$ cat src/rtl/digit_encoder_pkg.sv
// Shared constants for the 7-segment to binary digit encoder.
package digit_pkg;

  // Active-low segment patterns, bits {g,f,e,d,c,b,a}.
  localparam logic [6:0] SEG_0     = 7'h40;
  localparam logic [6:0] SEG_1     = 7'h79;
  localparam logic [6:0] SEG_2     = 7'h24;
  localparam logic [6:0] SEG_3     = 7'h30;
  localparam logic [6:0] SEG_4     = 7'h19;
  localparam logic [6:0] SEG_5     = 7'h12;
  localparam logic [6:0] SEG_6     = 7'h02;
  localparam logic [6:0] SEG_7     = 7'h78;
  localparam logic [6:0] SEG_8     = 7'h00;
  localparam logic [6:0] SEG_9     = 7'h10;
  localparam logic [6:0] SEG_BLANK = 7'h7F;

  typedef enum logic [1:0] {
    IDLE = 2'd0,
    ACC  = 2'd1,
    RESP = 2'd2
  } state_e;

  localparam int unsigned ERR_INVALID  = 0;
  localparam int unsigned ERR_OVERFLOW = 1;

  localparam int unsigned OFS_HUND  = 14;
  localparam int unsigned OFS_TENS  = 7;
  localparam int unsigned OFS_UNITS = 0;

endpackage

$ cat src/rtl/digit_encoder_seg_to_digit.sv
// Combinational 7-segment pattern to decimal digit decoder.
module seg_to_digit
  import digit_pkg::*;
#(
  parameter bit SEG_ACTIVE_LOW = 1'b1
) (
  input  logic [6:0] seg_i,
  output logic [3:0] digit_o,
  output logic       is_blank_o,
  output logic       is_valid_o
);

  logic [6:0] pat;

  // Normalise polarity to active-low, then match against the digit table.
  always_comb begin
    pat        = SEG_ACTIVE_LOW ? seg_i : ~seg_i;
    digit_o    = '0;
    is_valid_o = 1'b1;
    is_blank_o = (pat == SEG_BLANK);
    case (pat)
      SEG_0:   digit_o = 4'd0;
      SEG_1:   digit_o = 4'd1;
      SEG_2:   digit_o = 4'd2;
      SEG_3:   digit_o = 4'd3;
      SEG_4:   digit_o = 4'd4;
      SEG_5:   digit_o = 4'd5;
      SEG_6:   digit_o = 4'd6;
      SEG_7:   digit_o = 4'd7;
      SEG_8:   digit_o = 4'd8;
      SEG_9:   digit_o = 4'd9;
      default: is_valid_o = 1'b0;
    endcase
  end

endmodule

$ cat src/rtl/digit_encoder.sv
// Recovers an 8-bit value from three 7-segment digit patterns (hundreds, tens, units).
module digit_encoder
  import digit_pkg::*;
#(
  parameter bit SEG_ACTIVE_LOW = 1'b1,
  parameter bit BLANK_LEADING  = 1'b1
) (
  input  logic        CLK,
  input  logic        RST,
  input  logic [20:0] CODE,
  input  logic        IN_VALID,
  output logic        IN_READY,
  output logic [7:0]  RAW_CODE,
  output logic [1:0]  ERR,
  output logic        OUT_VALID,
  input  logic        OUT_READY
);

  state_e      state_q, state_d;
  logic [20:0] code_q, code_d;
  logic [9:0]  acc_q, acc_d;
  logic [1:0]  idx_q, idx_d;
  logic [1:0]  flg_q, flg_d;
  logic        lead_q, lead_d;
  logic [7:0]  raw_q, raw_d;
  logic [1:0]  err_q, err_d;

  logic [6:0]  seg_sel;
  logic [3:0]  digit;
  logic        is_blank;
  logic        is_valid;
  logic        blank_ok;
  logic        step_err;
  logic [3:0]  digit_eff;
  logic [9:0]  acc_step;
  logic [1:0]  fin_flags;

  // Select the pattern for the digit currently being accumulated.
  always_comb begin
    case (idx_q)
      2'd2:    seg_sel = code_q[OFS_HUND +: 7];
      2'd1:    seg_sel = code_q[OFS_TENS +: 7];
      default: seg_sel = code_q[OFS_UNITS +: 7];
    endcase
  end

  seg_to_digit #(
    .SEG_ACTIVE_LOW (SEG_ACTIVE_LOW)
  ) u_seg_to_digit (
    .seg_i      (seg_sel),
    .digit_o    (digit),
    .is_blank_o (is_blank),
    .is_valid_o (is_valid)
  );

  // Per-digit value and error, plus the multiply-by-10 accumulate step.
  // lead_q stays set only while every digit so far was blank, so a blank is
  // tolerated only as a leading hundreds/tens digit.
  always_comb begin
    blank_ok  = BLANK_LEADING && lead_q && (idx_q != 2'd0);
    step_err  = (!is_valid && !is_blank) || (is_blank && !blank_ok);
    digit_eff = (is_valid && !is_blank) ? digit : 4'd0;
    acc_step  = (acc_q << 3) + (acc_q << 1) + {6'b0, digit_eff};
    fin_flags = flg_q;
    fin_flags[ERR_INVALID]  = flg_q[ERR_INVALID] | step_err;
    fin_flags[ERR_OVERFLOW] = flg_q[ERR_OVERFLOW] | (acc_step > 10'd255);
  end

  // Next-state logic for IDLE -> ACC (3 steps) -> RESP.
  always_comb begin
    state_d = state_q;
    code_d  = code_q;
    acc_d   = acc_q;
    idx_d   = idx_q;
    flg_d   = flg_q;
    lead_d  = lead_q;
    raw_d   = raw_q;
    err_d   = err_q;
    case (state_q)
      IDLE: begin
        if (IN_VALID) begin
          code_d  = CODE;
          acc_d   = '0;
          flg_d   = '0;
          idx_d   = 2'd2;
          lead_d  = 1'b1;
          state_d = ACC;
        end
      end
      ACC: begin
        acc_d  = acc_step;
        lead_d = lead_q & is_blank;
        flg_d[ERR_INVALID] = flg_q[ERR_INVALID] | step_err;
        if (idx_q == 2'd0) begin
          flg_d   = fin_flags;
          err_d   = fin_flags;
          raw_d   = (fin_flags == 2'b00) ? acc_step[7:0] : 8'h00;
          state_d = RESP;
        end else begin
          idx_d = idx_q - 2'd1;
        end
      end
      RESP: begin
        if (OUT_READY) begin
          state_d = IDLE;
        end
      end
      default: state_d = IDLE;
    endcase
  end

  // State and datapath registers with asynchronous reset.
  always_ff @(posedge CLK or posedge RST) begin
    if (RST) begin
      state_q <= IDLE;
      code_q  <= '0;
      acc_q   <= '0;
      idx_q   <= '0;
      flg_q   <= '0;
      lead_q  <= 1'b0;
      raw_q   <= '0;
      err_q   <= '0;
    end else begin
      state_q <= state_d;
      code_q  <= code_d;
      acc_q   <= acc_d;
      idx_q   <= idx_d;
      flg_q   <= flg_d;
      lead_q  <= lead_d;
      raw_q   <= raw_d;
      err_q   <= err_d;
    end
  end

  assign IN_READY  = (state_q == IDLE);
  assign OUT_VALID = (state_q == RESP);
  assign RAW_CODE  = raw_q;
  assign ERR       = err_q;

endmodule

$ cat config.mk
export PLATFORM = asap7
export DESIGN_NAME = digit_encoder
export DESIGN_NICKNAME = d
export VERILOG_FILES = /design/src/rtl/digit_encoder_pkg.sv /design/src/rtl/digit_encoder_seg_to_digit.sv /design/src/rtl/digit_encoder.sv
export SDC_FILE = /design/constraint.sdc
export NUM_CORES = 1
export LEC_CHECK = 0
export BUFFER_PORTS_ARGS = -buffer_cell BUFx2_ASAP7_75t_R
export CELL_PAD_IN_SITES_DETAIL_PLACEMENT = 0
export CELL_PAD_IN_SITES_GLOBAL_PLACEMENT = 1
export CORE_MARGIN = 1
export CORE_UTILIZATION = 50
export CORNER = BC
export DETAILED_ROUTE_END_ITERATION = 6
export HOLD_SLACK_MARGIN = 2.0
export PLACE_DENSITY_LB_ADDON = 0.1
export SLEW_MARGIN = 10
export SYNTH_ARGS = -nofsm -noshare
export SYNTH_HDL_FRONTEND = slang
export SYNTH_HIERARCHICAL = 1
export SYNTH_MINIMUM_KEEP_SIZE = 0
export SYNTH_SLANG_ARGS = --single-unit
export TNS_END_PERCENT = 20
$ cat constraint.sdc
# times in ps, capacitances in fF
create_clock -name CLK -period 920 [get_ports CLK]
set_input_delay 138 -clock CLK [delete_from_list [all_inputs] [get_ports CLK]]
set_output_delay 138 -clock CLK [all_outputs]
set_load 2 [all_outputs]
======== After elaboration in Yosys (flattened, before gate mapping) ========
Cells that the tools add are included.
storage, ports and cells
  output and inout port bits .............. 12
  bits in registers ....................... 47
  input port bits ......................... 25
cells by class
  multiplexer cells ....................... 19
  equality and inequality tests ........... 18
  magnitude comparators ................... 1
  bitwise operators ....................... 3
  add/subtract/negate cells ............... 3
  reduce and logical (&&, ||, !) cells .... 21
operators by type and width
  operator             number
  $pmux 4 s9           1
  $eq 7x7->1 const B   4
  $eq 7x5->1 const B   3
  $pmux 9 s2           1
  $eq 7x6->1 const B   2
  $mux 2               7
  $pmux 7 s2           1
  $add 10x10->10       1
  $add 10x4->10        1
  $gt 10x8->1 const B  1
  $reduce_or 10->1     1
  $mux 9               1
  $reduce_and 3->1     3
  $mux 8               1
  $pmux 2 s2           2
  $eq 7x2->1 const B   1
  $logic_not 7->1      1
  $logic_not 2->1      3
  $ne 2x2->1 const B   3
  $pmux 2 s3           1
  $reduce_and 2->1     3
  $eq 2x1->1 const B   2
  $eq 2x2->1 const B   2
  $logic_and 1x1->1    4
  other kinds (10)     15

======== Longest topological paths before layout ========
  word-level depth ........................ 12
  depth in mapped cells ................... 22

======== Cells and area by module ========
The synthesis kept the hierarchy.
modules (own cells, without submodules)
  module         times used  seq. area each (um^2)  area each (um^2)  cells each
  digit_encoder  1           17.817                 43.857            307
  seg_to_digit   1           0.000                  3.966             40

======== Worst setup path after synthesis ========
OpenSTA, ideal clock, no wires.
  path kind ............................... register to register
  start point ............................. reg idx_q[1]
  end point ............................... reg raw_q[2], in the netlist RAW_CODE[2]
  slack ................................... 414.9 ps
  stages on the path, launching flop included .. 22
  setup time .............................. 14.9 ps
  required time ........................... 905.1 ps
  arrival ................................. 490.3 ps
  path buffers ............................ 3
  path through ............................ DFFASRHQNx1 -> BUFx2 -> NAND2x1 -> OA211x2 -> AO21x1 -> BUFx6f -> OR3x1 -> OR4x2 -> NAND2x2 -> OR3x2 -> AND3x1 -> FAx1 -> INVx1 -> FAx1 -> OR2x2 -> AO21x1 -> OA211x2 -> AO221x1 -> XOR2x2 -> AND3x2 -> BUFx6f -> AO32x2
between the ends
  elaborated cells on any way between the ends .. 35
  those cells by class .................... add/sub (1); order compare (1); eq/ne (12); mux (5); bitwise (2); reduce/logical (14)
RTL lines
  element                                          line                              text
  from (decl)                                      digit_encoder.sv:22               logic [1:0] idx_q, idx_d;
  from (signal assigned)                           digit_encoder.sv:127              idx_q <= idx_d;
  $eq 2x1->1 / $eq 2x2->1 (equally long branches)  digit_encoder.sv:40               case (idx_q)
  $pmux 7 s2 *                                     digit_encoder.sv:40
  via seg_sel[0]                                   digit_encoder.sv:28               logic [6:0] seg_sel;
  $eq 7x5->1 (tied with other cells)               digit_encoder_seg_to_digit.sv:21  case (pat)
  $pmux 4 s9 *                                     digit_encoder_seg_to_digit.sv:21
  via digit[1]                                     digit_encoder.sv:29               logic [3:0] digit;
  $mux 4 *                                         digit_encoder.sv:62               digit_eff = (is_valid && !is_blank) ? digit : 4'd0;
  $add 10x4->10 *                                  digit_encoder.sv:63               acc_step = (acc_q << 3) + (acc_q << 1) + {6'b0, digit_eff};
  $gt 10x8->1                                      digit_encoder.sv:66               fin_flags[ERR_OVERFLOW] = flg_q[ERR_OVERFLOW] | (acc_step > 10'd255);
  $or 1x1->1                                       digit_encoder.sv:66
  $logic_not 2->1                                  digit_encoder.sv:97               raw_d = (fin_flags == 2'b00) ? acc_step[7:0] : 8'h00;
  $mux 8 *                                         digit_encoder.sv:97
  to (signal assigned)                             digit_encoder.sv:130              raw_q <= raw_d;
  to (decl)                                        digit_encoder.sv:25               logic [7:0] raw_q, raw_d;
Mark *: on every way through the listed nets, which the timed path passes. The rest lies on a longest branch.
A chain may end at the register's enable or synchronous reset.

======== Final worst setup path ========
  start point ............................. reg idx_q[1]
  end point ............................... reg raw_q[5], in the netlist RAW_CODE[5]
between the ends
  word-level cells in the longest chain between the ends .. 12
  elaborated cells on any way between the ends .. 35
  those cells by class .................... add/sub (1); order compare (1); eq/ne (12); mux (5); bitwise (2); reduce/logical (14)
RTL lines
  element                                          line                              text
  $eq 2x1->1 / $eq 2x2->1 (equally long branches)  digit_encoder.sv:40
  $pmux 7 s2 *                                     digit_encoder.sv:40
  via seg_sel[3]                                   digit_encoder.sv:28
  $eq 7x7->1 (tied with other cells)               digit_encoder_seg_to_digit.sv:21
  $reduce_or 10->1 (no source line) *              n/a
  $mux 1 *                                         digit_encoder_seg_to_digit.sv:21
  via is_valid                                     digit_encoder.sv:31               logic is_valid;
  $logic_and 1x1->1                                digit_encoder.sv:62
  $mux 4                                           digit_encoder.sv:62
  $add 10x4->10                                    digit_encoder.sv:63
  $gt 10x8->1                                      digit_encoder.sv:66
  $or 1x1->1                                       digit_encoder.sv:66
  $logic_not 2->1                                  digit_encoder.sv:97
  $mux 8 *                                         digit_encoder.sv:97
Marks and branches as above.

==> impl_metrics.ini <==
[sta]
clock.fmax_mhz = 1620
period_needed_ps = 619
relSlewSlack = 0.419
fin_worst_skew_ps = 5.21
worst_pin_slew_ps = 186
drv_slew = 0
final_hold_viol_count = 0
period_share = 0.673
setup_viol = 0
rsz0062_at_grt = no
final.setup.tns_ps = 0
holdWs_ps = 41.3
worst_slack_ps = 301

[clock_network]
clock_tree.buffer_depth = 2
h-tree-depth = 2
ctsResizeCount = 0
cts_buffers = 5
path_clk_slew_ps = 32
clock-sinks = 47
cts-root-buf = BUFx2
cts_tree = done
cts_hold_buf = 0
post-cts-setup-buffer-count = 0
clock_latency_ps = 42

[synth]
yosys_warnings = 33
syn_inst = 347
ys_ff_latch = 47
synth_ff_type = DFFASRHQNx1
syn_area_um2 = 47.8
ys_types = 44
async_flop_share = 1.00
ys_seq_area_frac = 0.373
synth_area_per_cell_um2 = 0.138

[detailed_routing]
wl_per_cell_um = 1.73
drt_iter0_markers = 84
drt-vias-per-instance = 6.63
ant_nets = 0
drc = 0
drt_pre_antenna_iters = 2
vias = 3209
routed_wl_um = 839

[global_routing]
grt_usage = 0.0767
grt_first_pass_wirelength_um = 1380
gr-total-overflow = 0
grt_max_degree = 48
grt_pass1_vias = 3032

[critical_path]
cp-startpoint = idx_q[1]$_DFFE_PP0P_
cp-endpoint = RAW_CODE[5]$_DFFE_PP0P_
arrival_ps = 647
cp_num_cells = 19
crit_family = compound AO/OA/AOI/OAI gates
setup.worst_path.start_class = flop
cp_slowest_stage_delay_ps = 117
r2r_end = RAW_CODE[5]$_DFFE_PP0P_
worstSetupPathType = flop to flop
slowest_stage = DFFASRHQNx1
rrSetupSlack_ps = 301
cp_data_required_time_ps = 948
rr_worst_depth = 19
cp_max_fo = 31
r2r-start = idx_q[1]$_DFFE_PP0P_
cp-end-kind = flop
cp_cell_sequence = NAND2x1, OA211x2, AO21x1, NOR2x1, AND2x2, OA21x2, OA211x2, OR3x2, AND3x1, FAx1, INVx1, FAx1, OR2x2, AO21x1, OA211x2, AO221x1, XOR2x2, AND3x2, AO32x2
cp.buffers_inverters = 1
crit_path_frequent_cell = OA211x2

[pwr]
comb_power_share = 0.551
pwr-share-seq = 0.342
power.density_mw_per_mm2 = 7820
sw_frac_of_total = 0.435
peakVddDrop_mv = 1.65
leakage_nw = 27.8
p_switching_w = 0.000180
p_int_w = 0.000233
clkPwrFrac = 0.107

[floorplan]
die_area_um2 = 139
die-width_um = 11.8
rows = 35
core-area_um2 = 91.9
initial_core_util = 0.521
io_pins = 37
die_y_um = 11.8

[finish]
n_antenna_cell = 0
syn2layout_area_growth_pct = 10.4
drive_above_1_share = 0.338
fin_nets = 441
post-route-util = 0.575

[hold_path]
min_path_type = flop to flop

[placed_design]
portBuffers = 36
pre_cts_ws_ps = 308
place_congestion = 0.555
dp_hpwl_um = 610

[status]
status = finished clean

[flow_run]
max_cap_viol_count = 0
[placed cells by master, fill, tap and decap left out, types with 2 or more instances in the layout]
cell	synthesis	routed
MAJx2	3	3
OR2x2	2	2
XOR2x2	7	7
OA211x2	10	10
OA21x2	30	30
AND2x2	12	12
BUFx2	12	41
INVx1	42	42
AO32x1	8	8
AOI21x1	4	4
NAND2x1	37	37
AO21x1	30	30
DFFASRHQNx1	47	47
AO221x1	2	2
XNOR2x2	12	12
AO31x2	3	3
TIEHIx1	1	47
AO32x2	5	5
BUFx3	1	2
AND4x1	3	3
OR3x1	11	11
AND3x1	8	8
OA31x2	2	2
FAx1	2	2
NAND3x1	2	2
NOR2x1	18	18
XNOR2x1	3	3
OR4x1	3	3
OAI21x1	2	2
OAI22x1	2	2
[sequential cells by signal, indices dropped and copies added (netlist names)]
register,cells
code_q,21
acc_q,9
RAW_CODE,8
ERR,2
flg_q,2
idx_q,2
state_q,2
lead_q,1
[worst min path at each step]
stage,startpoint,to,slack [ps],depth (start not counted)
detailed placement,ERR[0]$_DFFE_PP0P_,ERR[0]$_DFFE_PP0P_,40,1
finish,ERR[0]$_DFFE_PP0P_,ERR[0]$_DFFE_PP0P_,41,1
global placement,ERR[0]$_DFFE_PP0P_,ERR[0]$_DFFE_PP0P_,39,1
CTS,ERR[0]$_DFFE_PP0P_,ERR[0]$_DFFE_PP0P_,41,1
global route,ERR[0]$_DFFE_PP0P_,ERR[0]$_DFFE_PP0P_,43,1
floorplan,ERR[0]$_DFFE_PP0P_,ERR[0]$_DFFE_PP0P_,38,1
[synthesized netlist by cell type (2+ instances only)]
library cell	instances	area, um^2
AND2x2	12	1.05
AND3x1	8	0.700
AND4x1	3	0.306
AO21x1	30	2.62
AO221x1	2	0.292
AO31x2	3	0.700
AO32x1	8	0.933
AO32x2	5	0.656
AOI21x1	4	0.467
BUFx2	12	0.875
BUFx6f	8	1.17
BUFx8	3	0.525
DFFASRHQNx1	47	17.8
FAx1	2	0.408
INVx1	42	1.84
MAJx2	3	0.394
NAND2x1	37	3.24
NAND3x1	2	0.321
NOR2x1	18	1.57
OA211x2	10	1.17
OA21x2	30	3.06
OA31x2	2	0.437
OAI21x1	2	0.233
OAI22x1	2	0.292
OR2x2	2	0.175
OR3x1	11	0.962
OR4x1	3	0.306
XNOR2x1	3	0.525
XNOR2x2	12	1.92
XOR2x2	7	1.12
[final cells by class]
class | count | area [um^2]
Fill cell | 557 | 39.1
Tie cell | 47 | 2.06
Sequential cell | 47 | 17.8
Inverter | 42 | 1.84
Tap cell | 70 | 2.04
Clock buffer | 7 | 0.773
Timing Repair Buffer | 38 | 2.80
Multi-Input combinational cell | 233 | 25.5
[logic make-up (layout without fill, tap and decap cells)]
kind of cell / Yosys count / count (layout) / share of synthesized area
compound gates: 102 / 102 / 0.240
xor+xnor: 22 / 22 / 0.0747
fa+ha+maj: 5 / 5 / 0.0168
buf+inv: 66 / 87 / 0.0939
flops: 47 / 47 / 0.373
other cells: 1 / 47 / 0.000915
simple gates: 104 / 104 / 0.201
[power by group through the flow]
| stage | Clock (W) | Combinational [W] | Sequential, W |
|---|---|---|---|
| global placement | 0 | 0.000225 | 0.000144 |
| CTS | 0.0000450 | 0.000227 | 0.000142 |
| finish | 0.0000443 | 0.000227 | 0.000141 |
| global route | 0.0000469 | 0.000238 | 0.000144 |
| floorplan | 0 | 0.000240 | 0.000126 |
| detailed placement | 0 | 0.000226 | 0.000144 |
[through the flow]
| step | power [W] | instance area, um^2 | cells |
|---|---|---|---|
| floorplan | 0.000366 | 49.8 | 393 |
| global placement | 0.000369 | 52.0 | 477 |
| detailed placement | 0.000370 | 52.0 | 477 |
| CTS | 0.000414 | 52.8 | 484 |
| global route | 0.000429 | 52.8 | 484 |
| finish | 0.000413 | 52.8 | 484 |
[per-layer routing]
metal / vias up / wire length, um / global-route usage
M1: 1251 / - / -
M2: 1800 / 299 / 0.155
M3: 132 / 459 / 0.173
M4: 26 / 57 / 0.0243
M5: 0 / 24 / 0.0182
M6: 0 / 0 / 0
M7: - / 0 / 0
[worst reg2reg max path, stage delays in order, from the launching register on]
cell         delay [ps]
DFFASRHQNx1         117
NAND2x1              27
OA211x2              23
AO21x1               31
NOR2x1               19
AND2x2               18
OA21x2               17
OA211x2              21
OR3x2                26
AND3x1               16
FAx1                 68
INVx1                19
FAx1                 28
OR2x2                24
AO21x1               15
OA211x2              29
AO221x1              24
XOR2x2               30
AND3x2               33
AO32x2               25
Note: power is estimated with default switching activity, not from simulation.
